## src/rtl/spi_arbiter.sv

```systemverilog
// ----------------------------------------------------------------------------
// Module      : spi_arbiter
// Description : Round-robin arbiter sharing one spi_master among NREQ clients,
//               with per-transfer watchdog and spi_master reset sequencing.
// Revision    : 1.0 - initial release
// ----------------------------------------------------------------------------
`default_nettype none

module spi_arbiter #(
  parameter int NREQ    = 4,
  parameter int XFER_TO = 32
) (
  input  logic              clk_i,
  input  logic              rst_ni,
  input  logic [NREQ-1:0]   req_i,
  input  logic [8*NREQ-1:0] req_din_i,
  input  logic [2*NREQ-1:0] req_mode_i,
  output logic [NREQ-1:0]   gnt_o,
  output logic [NREQ-1:0]   done_o,
  output logic [NREQ-1:0]   err_o,
  output logic [NREQ-1:0]   cs_n_o,
  output logic              spi_start_o,
  output logic [7:0]        spi_din_o,
  output logic [1:0]        spi_mode_o,
  output logic              spi_rst_o,
  input  logic              ss_i
);

  localparam int IW = $clog2(NREQ);
  localparam int WW = $clog2(XFER_TO);

  typedef enum logic [2:0] {
    S_IDLE      = 3'd0,
    S_GRANT     = 3'd1,
    S_START     = 3'd2,
    S_WAIT_LOW  = 3'd3,
    S_WAIT_HIGH = 3'd4,
    S_DONE      = 3'd5,
    S_RECOVER   = 3'd6
  } state_e;

  state_e        state_q, state_d;
  logic [IW-1:0] rr_q, rr_d;
  logic [IW-1:0] win_q, win_d;
  logic [WW-1:0] wd_q, wd_d;
  logic [7:0]    din_q, din_d;
  logic [1:0]    mode_q, mode_d;
  logic          spi_rst_q;

  logic [7:0]    din_arr  [NREQ];
  logic [1:0]    mode_arr [NREQ];
  logic [IW-1:0] pick;
  logic          pick_vld;
  logic [IW:0]   rr_idx;
  logic [IW-1:0] win_inc;
  logic [NREQ-1:0] win_oh;
  logic          owns;

  for (genvar g = 0; g < NREQ; g++) begin : g_slice
    assign din_arr[g]  = req_din_i[8*g+7:8*g];
    assign mode_arr[g] = req_mode_i[2*g+1:2*g];
    assign cs_n_o[g]   = gnt_o[g] ? ss_i : 1'b1;
  end

  // Scan from rr upward; iterating downward lets the closest requester win last.
  always_comb begin
    pick     = rr_q;
    pick_vld = 1'b0;
    rr_idx   = '0;
    for (int k = NREQ - 1; k >= 0; k--) begin
      rr_idx = {1'b0, rr_q} + (IW+1)'(k);
      if (rr_idx >= (IW+1)'(NREQ)) begin
        rr_idx = rr_idx - (IW+1)'(NREQ);
      end
      if (req_i[rr_idx[IW-1:0]]) begin
        pick     = rr_idx[IW-1:0];
        pick_vld = 1'b1;
      end
    end
  end

  assign win_inc = (win_q == IW'(NREQ - 1)) ? '0 : win_q + IW'(1);

  always_comb begin
    state_d = state_q;
    rr_d    = rr_q;
    win_d   = win_q;
    wd_d    = wd_q;
    din_d   = din_q;
    mode_d  = mode_q;
    case (state_q)
      S_IDLE: begin
        if (pick_vld) begin
          win_d   = pick;
          din_d   = din_arr[pick];
          mode_d  = mode_arr[pick];
          state_d = S_GRANT;
        end
      end
      S_GRANT: state_d = S_START;
      S_START: begin
        wd_d    = '0;
        state_d = S_WAIT_LOW;
      end
      S_WAIT_LOW, S_WAIT_HIGH: begin
        wd_d = wd_q + WW'(1);
        // Watchdog wins over SS so a stuck slave-select cannot hang the bus.
        if (wd_q == WW'(XFER_TO - 1)) begin
          state_d = S_RECOVER;
        end else if (state_q == S_WAIT_LOW && !ss_i) begin
          state_d = S_WAIT_HIGH;
        end else if (state_q == S_WAIT_HIGH && ss_i) begin
          state_d = S_DONE;
        end
      end
      S_DONE, S_RECOVER: begin
        rr_d    = win_inc;
        state_d = S_IDLE;
      end
      default: state_d = S_IDLE;
    endcase
  end

  always_ff @(posedge clk_i or negedge rst_ni) begin
    if (!rst_ni) begin
      state_q   <= S_IDLE;
      rr_q      <= '0;
      win_q     <= '0;
      wd_q      <= '0;
      din_q     <= '0;
      mode_q    <= '0;
      spi_rst_q <= 1'b1;
    end else begin
      state_q   <= state_d;
      rr_q      <= rr_d;
      win_q     <= win_d;
      wd_q      <= wd_d;
      din_q     <= din_d;
      mode_q    <= mode_d;
      spi_rst_q <= (state_d == S_RECOVER);
    end
  end

  assign win_oh      = NREQ'(1) << win_q;
  assign owns        = (state_q inside {S_GRANT, S_START, S_WAIT_LOW, S_WAIT_HIGH});
  assign gnt_o       = owns ? win_oh : '0;
  assign done_o      = (state_q == S_DONE) ? win_oh : '0;
  assign err_o       = (state_q == S_RECOVER) ? win_oh : '0;
  assign spi_start_o = (state_q == S_START);
  assign spi_din_o   = din_q;
  assign spi_mode_o  = mode_q;
  assign spi_rst_o   = spi_rst_q;

endmodule

`default_nettype wire

```

## config.mk

```make
export PLATFORM = asap7
export DESIGN_NAME = spi_arbiter
export DESIGN_NICKNAME = d
export VERILOG_FILES = /design/src/rtl/spi_arbiter.sv
export SDC_FILE = /design/constraint.sdc
export NUM_CORES = 1
export LEC_CHECK = 0
export ABC_AREA = 1
export CAP_MARGIN = 20
export CELL_PAD_IN_SITES_DETAIL_PLACEMENT = 1
export CELL_PAD_IN_SITES_GLOBAL_PLACEMENT = 1
export CORE_ASPECT_RATIO = 2
export CORE_MARGIN = 3
export CORE_UTILIZATION = 25
export CORNER = WC
export DETAILED_ROUTE_END_ITERATION = 6
export DONT_BUFFER_PORTS = 1
export GPL_TIMING_DRIVEN = 0
export PLACE_DENSITY_LB_ADDON = 0.1
export SETUP_SLACK_MARGIN = 40.0
export SLEW_MARGIN = 10
export SYNTH_ARGS = -nofsm -noshare
export SYNTH_HDL_FRONTEND = slang
export SYNTH_SLANG_ARGS = --single-unit
```

## constraint.sdc

```tcl
# times in ps, capacitances in fF
create_clock -name clk_i -period 585 [get_ports clk_i]
set_input_delay 117 -clock clk_i [delete_from_list [all_inputs] [get_ports clk_i]]
set_output_delay 117 -clock clk_i [all_outputs]
set_load 1 [all_outputs]
```

# == Word-level counts from Yosys, hierarchy flattened ==
# Index checks and enable logic that the tools add are counted.
# word_totals
regBits,23
out_inout_bits,28
# classes
add_sub_neg,9
magnitude_cmp,9
eq_ne,9
shifts,1
muxes,40
bitwise,1
reduce_logical,9
# op_table
operator,n
2-bit 2-to-1 mux,11
8-bit binary-select mux with 2-bit select,1
8-bit 2-to-1 mux,2
3-bit equality test (second input constant),4
3-bit greater-or-equal comparator (second input constant),4
2-bit by 3-bit < comparator with 1-bit output (second input constant),4
1-bit 2-to-1 mux,12
3-bit 2-to-1 mux,4
4-bit 2-to-1 mux,3
3-bit one-hot mux with 4 select lines,1
5-bit one-hot mux with 2 select lines,1
1-bit binary-select mux with 2-bit select,4
2-bit by 1-bit subtractor with 2-bit output (second input constant),4
2-bit by 2-bit adder with 3-bit output (second input constant),2
3-bit by 2-bit equality test with 1-bit output (second input constant),2
5-bit by 1-bit adder with 5-bit output (second input constant),1
5-bit equality test (second input constant),1
2-bit binary-select mux with 2-bit select,1
4-bit nonzero test,1
2-bit OR reduction,2
1-bit by 2-bit left shift with 4-bit output (first input constant),1
2-bit by 1-bit adder with 3-bit output (second input constant),1
3-bit by 1-bit equality test with 1-bit output (second input constant),1
2-bit by 3-bit greater-or-equal comparator with 1-bit output (second input constant),1
8 further kinds,9

# == Depth between registers and ports, before layout ==
# Gate-level depths: netlist of run 1.
# depth
ltp_word,13
depth_mapped,12

# == Worst setup path before layout of run 1 ==
# OpenSTA, ideal clock, no wires.
# synth_timing
path_type,reg2out
startpoint,register state_q[2]
endpoint,output port cs_n_o[2]
t_arrival_ps,382.8
required_time_ps,468.0
setup_slack_ps,85.2
path_stages_with_launch,9
cell_sequence,DFFASRHQNx1 > INVx1 > OR3x1 > INVx1 > OR2x2 > BUFx2 > NOR2x1 > NOR2x1 > NAND2x1
# synth_via
elab_chain_len,4
word_cells_on_any_way,7
classes_between,eq/ne (4); mux (2); reduce/logical (1)
# synth_rtl
element,line,source
start: declaration,42,"state_e state_q, state_d;"
start signal: assignment,134,state_q <= state_d;
3-bit by 1-bit equality test with 1-bit output (tied with other cells),145,"assign owns = (state_q inside {S_GRANT, S_START, S_WAIT_LOW, S_WAIT_HIGH});"
4-bit nonzero test *,145,
4-bit 2-to-1 mux *,146,assign gnt_o = owns ? win_oh : '0;
via gnt_o[2],18,"output logic [NREQ-1:0] gnt_o,"
1-bit 2-to-1 mux *,62,assign cs_n_o[g] = gnt_o[g] ? ss_i : 1'b1;
end: declaration,21,"output logic [NREQ-1:0] cs_n_o,"
# The timed path passes the listed nets; every way through them passes the cells marked *.

# == Final worst setup path of run 1 ==
# layout_timing
startpoint,register state_q[0]
endpoint,output port cs_n_o[1]
# layout_via
elab_chain_len,4
word_cells_on_any_way,7
classes_between,eq/ne (4); mux (2); reduce/logical (1)
# layout_rtl
element,line,source
3-bit by 2-bit equality test with 1-bit output,--,
via spi_start_o,22,"output logic spi_start_o,"
4-bit nonzero test,145,
4-bit 2-to-1 mux,146,
via gnt_o[1],18,
1-bit 2-to-1 mux,62,
# The timed path passes the listed nets, and every way through them passes these cells.

==> results.yml, run 1 <==
clock_network:
  cts_tree: "built"
  cts_buffers: 3
  clock_path_buffers: 2
  clock-sinks: 23
  clock_latency_ps: 81
  path_clk_slew_ps: 43
  cts_htree_levels: 1
  root_buffer: "BUFx4"
route:
  viasPerCell: 5.26
  drt-pass1-iter-count: 4
  wl_m3_microns: 531
  drt_iter0_drc: 26
  wl_m4_microns: 136
  routed_wl_microns: 1010
  num_vias: 2349
  drt-m2-wl_microns: 272
  final_antenna_net_count: 0
  top_layer_used: "M5"
  wl_per_cell_microns: 2.25
  drc: 0
worst_hold_path:
  hp-start: "ss_i"
  min_to: "state_q[2]"
  holdPathStages: 2
  min_path_type: "input pin to flip-flop"
global_route:
  grt_pass1_wl_microns: 1430
  track_usage: 0.0383
  grt_pass1_vias: 2363
  grt_start_max_net_pins: 24
  overflow: 0
yosys:
  synth_comb_area_leader: "simple AND/OR/NAND/NOR gates"
  synth_xor_area_frac: 0.00544
  syn-instance-count: 277
  synth_seq_area_share: 0.271
  synth_simple_gate_area_frac: 0.369
  ys_ff_latch: 23
  synth_flop_cell: "DFFASRHQNx1"
  synth_fa_ha_area_frac: 0
  ys_warn_count: 1
  synth_area_sq_um: 32.1
  synth_compound_area_frac: 0.231
  async_flop_share: 1.00
  syn_avg_cell_area_sq_um: 0.116
  yosys.cell_types.count: 28
pwr:
  irDropWorstVdd_mv: 1.63
  leakagePower_uw: 0.374
  power.total_uw: 431
  p_per_area_nw_per_um2: 10800
floorplanning:
  die_x_microns: 14.0
  start_util: 0.257
  num_rows: 58
  die_area_sq_um: 309
  die_h_microns: 22.0
  io_pins: 75
  core_sq_um: 125
critical_path:
  cp.arrival_ps: 444
  path_class: "flip-flop to output pin"
  endpoint_kind: "output pin"
  crit_start: "state_q[0]"
  reg2reg_to: "spi_mode_o[1]"
  crit_fanout: 5
  critPathBufInv: 0
  path_cells: "NAND2x1 -> NOR2x2 -> AO21x1 -> NOR2x2 -> NOR2x2 -> NAND2x1"
  worstSetupStartpointType: "flip-flop"
  worstRegToRegCells: 12
  worstPathRequired_ps: 468
  r2r-start: "rr_q[0]"
  rrSetupSlack_ps: 57
  crit_top_cell: "NOR2x2"
  slowest_stage: "DFFASRHQNx1"
  cpLargestDelayFamily: "simple AND/OR/NAND/NOR gates"
  cpPeakStageDelay_ps: 123
timing:
  timing.fmax_mhz: 1780
  rsz0062_at_grt: "true"
  setup_viol: 0
  clock_skew_ps: 5.05
  worstMarginPinSlew_ps: 176
  finalCritPeriodShare: 0.959
  slew_violations: 0
  hold_violations: 0
  maxSlewHeadroom: 0.449
  layout_min_cycle_time_ps: 561
  tns_ps: 0
placement:
  dp.final_hpwl_microns: 849
  portBuffers: 0
  gp_congestion: 0.527
final_layout:
  diodes: 0
  fin_nets: 379
  layout_common_cells: "INVx1, NOR2x1, AOI21x1"
  drive_gt1_frac: 0.269
  final_common_cell: "INVx1"
  area_delta_synth_final_pct: 24.7
flow_run:
  drv_cap: 0
status:
  outcome: "finished clean"
-- registers in the layout, indices dropped and copies added (netlist names) --
register and flops:
rr_q 2, spi_mode_o 2, wd_q 5, win_q 2
state_q 3, spi_din_o 8, spi_rst_o 1
-- cell type report --
cell class                      instances  area (sq um)
Buffer                                 12          1.46
Sequential cell                        23          8.72
Tap cell                              116          3.38
Timing Repair Buffer                   28          2.54
Clock inverter                          1        0.0875
Inverter                               55          2.55
Tie cell                               23          1.01
Clock buffer                            3         0.306
Multi-Input combinational cell        186          20.0
Fill cell                             754          85.1
-- power breakdown --
part / internal (uW) / total, uW / switching [uW]
sequential: 57.7 / 69.2 / 11.5
clock: 8.02 / 21.6 / 13.6
combinational: 143 / 341 / 197
total: 209 / 431 / 222
-- per-layer routing --
layer	up-vias	global-route usage
M1	953	-
M2	1246	0.0534
M3	105	0.0850
M4	45	0.0312
M5	0	0.0174
M6	0	0
M7	-	0
-- cell families (layout without fill, tap and decap cells) --
group	count (synthesis)	count (layout)
AND/OR/NAND/NOR	119	119
buffers and inverters	67	99
XOR/XNOR	1	1
other	1	23
flip-flops	23	23
AO/OA/AOI/OAI	66	66
-- cell usage after synthesis, types with 2 or more instances --
master,n,area (sq um)
INVx1,53,2.32
NOR2x1,40,3.50
AOI21x1,31,3.62
NAND2x1,28,2.45
DFFASRHQNx1,23,8.72
OR3x1,21,1.84
OA21x2,13,1.33
NAND2x2,9,1.31
AO21x1,8,0.700
OAI21x1,8,0.933
NAND3x1,7,1.12
AND3x1,5,0.437
BUFx2,5,0.365
NOR2x2,5,0.729
AO32x1,3,0.350
BUFx3,3,0.262
AND2x4,2,0.292
AOI211x1,2,0.350
BUFx12f,2,0.525
-- per-stage QoR --
step | instance area, sq um | hold slack, ps | utilization | setup slack [ps] | instances
after floorplan | 33.1 | 74.2 | - | 85.2 | 299
after global placement | 36.5 | 79.8 | 0.292 | 33.9 | 415
after detailed placement | 36.5 | 79.7 | 0.292 | 36.4 | 415
after CTS | 38.0 | 45.0 | 0.304 | 18.8 | 428
after global routing | 40.1 | 44.8 | 0.320 | 9.46 | 447
final | 40.1 | 47.4 | 0.320 | 24.2 | 447
-- worst reg2reg max path: stages (launching register included) --
cell and delay [ps]:
DFFASRHQNx1 101, BUFx12 52, BUFx6f 33, BUFx2 32
NOR2x1 18, OAI21x1 23, OAI21x1 28, AOI211x1 59
BUFx3 50, BUFx3 35, OR3x1 47, NAND3x1 35
NAND2x2 17
-- what timing repair did --
item	4_1_cts	5_1_grt
hold endpoints to repair	23	0
cloned	0	2
resized for setup	11	10
hold buffers	1	0
pin swaps	4	19
endpoints found under the setup margin	8	10
setup buffers	8	17
-- worst max path at each step --
stage,depth (start not counted),endpoint,slack [ps]
5_1_grt,6,cs_n_o[2],9
3_3_place_gp,8,cs_n_o[2],34
4_1_cts,6,cs_n_o[2],19
3_5_place_dp,8,cs_n_o[2],36
6_report,6,cs_n_o[1],24
2_1_floorplan,8,cs_n_o[2],85
Power figures use the tool's default switching activity.
==> inputs of run 2 (changes only) <==
Settings changed: CELL_PAD_IN_SITES_GLOBAL_PLACEMENT 1 to 2.
==> run 2 against run 1 <==
  * Global-route usage up 0.056 points
  * Non-clock buffer count down 12
  * Combinational power down 8.5%
  * Utilization down 1.4 points
  * Sequential cell count unchanged
  * Sequential share of layout area up 1.0 points
  * Clock power about the same
  * Die area unchanged
  * Design area down 4.5%
  * Highest routed layer unchanged
==> results.yml, run 2 (same netlist as run 1, synthesis figures left out) <==
worst_hold_path:
  holdPathStages: 2
  hp-start: "ss_i"
  min_path_type: "input pin to flip-flop"
  min_to: "state_q[2]"
final_layout:
  final_common_cell: "INVx1"
  largest_reg_flops: 8
  fin_nets: 367
  drive_gt1_frac: 0.213
  area_delta_synth_final_pct: 19.0
  layout_common_cells: "INVx1, NOR2x1, AOI21x1"
  diodes: 0
global_route:
  overflow: 0
  track_usage: 0.0388
  grt_start_max_net_pins: 24
  grt_pass1_vias: 2431
  grt_pass1_wl_microns: 1440
timing:
  hold_violations: 0
  setup_ws_ps: 17.2
  tns_ps: 0
  worstMarginPinSlew_ps: 176
  setup_viol: 0
  finalCritPeriodShare: 0.971
  rsz0062_at_grt: "true"
  clock_skew_ps: 4.73
  maxSlewHeadroom: 0.451
  timing.fmax_mhz: 1760
  slew_violations: 0
  layout_min_cycle_time_ps: 568
critical_path:
  rrSetupSlack_ps: 69
  cp.arrival_ps: 451
  crit_fanout: 9
  r2r-start: "rr_q[0]"
  reg2reg_to: "spi_din_o[1]"
  worstPathRequired_ps: 468
  worstRegToRegCells: 13
  crit_start: "state_q[0]"
  endpoint_kind: "output pin"
  path_class: "flip-flop to output pin"
  worstSetupStartpointType: "flip-flop"
placement:
  gp_congestion: 0.506
  place_worst_setup_slack_ps: 33.8
  dp.final_hpwl_microns: 858
  portBuffers: 0
route:
  drt_iter0_drc: 86
  viasPerCell: 5.34
  drt-pass1-iter-count: 2
  routed_wl_microns: 987
  drc: 0
  final_antenna_net_count: 0
  wl_per_cell_microns: 2.27
  num_vias: 2324
clock_network:
  cts_buffers: 3
  path_clk_slew_ps: 45
  clock_path_buffers: 2
  cts_htree_levels: 1
  cts_tree: "built"
  clock-sinks: 23
  root_buffer: "BUFx4"
  clock_latency_ps: 81
status:
  outcome: "finished clean"
floorplanning:
  core_sq_um: 125
  die_h_microns: 22.0
  start_util: 0.257
  die_area_sq_um: 309
  die_x_microns: 14.0
  num_rows: 58
  io_pins: 75
pwr:
  irDropWorstVdd_mv: 1.35
  leakagePower_uw: 0.340
  p_per_area_nw_per_um2: 10500
flow_run:
  drv_cap: 0
==> run 2: cell types whose count changed in the layout (fill, tap and decap cells not counted) <==
cell     previous run  this run
BUFx3               9         4
NOR2x1             33        38
NOR2x2             12         7
BUFx2              22        19
BUFx6f              5         2
NAND2x1            25        28
NAND2x2            12         9
BUFx12              1         0
INVx1              51        52
INVx2               3         2
==> run 2: where the power goes <==
| part | switching (uW) | total (uW) | internal, uW |
|---|---|---|---|
| Combinational | 187 | 312 | 125 |
| Clock | 13.8 | 21.8 | 8.02 |
| Sequential | 12.3 | 70.0 | 57.7 |
| Total | 213 | 404 | 190 |
==> run 2: cell type report <==
type                       count  area [sq um]
fill                         771          86.9
multi-input combinational    186          19.6
sequential                    23          8.72
tap                          116          3.38
inverter                      55          2.54
buffer                        12          1.43
timing repair buffer          16          1.24
tie                           23          1.01
clock buffer                   3         0.306
clock inverter                 1        0.0875
==> run 2: routing by layer <==
layer / global-route usage / share of wire / wire, microns / vias to the layer above
M1: - / - / - / 930
M2: 0.0553 / 0.27 / 270 / 1260
M3: 0.0875 / 0.53 / 519 / 94
M4: 0.0308 / 0.14 / 141 / 40
M5: 0.0155 / 0.056 / 55 / 0
M6: 0 / 0 / 0 / 0
M7: 0 / 0 / 0 / -
==> run 2: timing repair <==
item | in CTS | in global routing
hold buffers | 1 | 0
setup buffers | 4 | 11
endpoints found under the setup margin | 8 | 13
endpoints found under the hold margin | 23 | 0
resized for setup | 4 | 0
pin swaps | 2 | 5
==> run 2: critical path, cell delays in order (launching register included) <==
cell and delay, ps:
DFFASRHQNx1 130, OR3x1 63, INVx1 16, OR2x2 27, BUFx3 39, NOR2x2 31
NOR2x1 36, NAND2x1 26
==> run 2: metrics by stage <==
stage,cell area (sq um),util,power (uW),instances,hold slack [ps]
finish,38.3,0.306,404,435,45.7
global route,38.3,0.306,427,435,41.2
CTS,37.4,0.299,395,424,43.1
detailed placement,36.5,0.292,366,415,78.4
global placement,36.5,0.292,365,415,78.4
floorplan,33.1,-,328,299,74.2
==> run 2: how the worst max path moves through the flow <==
stage                endpoint  slack (ps)  cells after the start
finish              cs_n_o[0]          17                      7
global route        cs_n_o[0]           2                      7
CTS                 cs_n_o[0]          15                      7
detailed placement  cs_n_o[2]          34                      8
global placement    cs_n_o[2]          38                      8
floorplan           cs_n_o[2]          85                      8
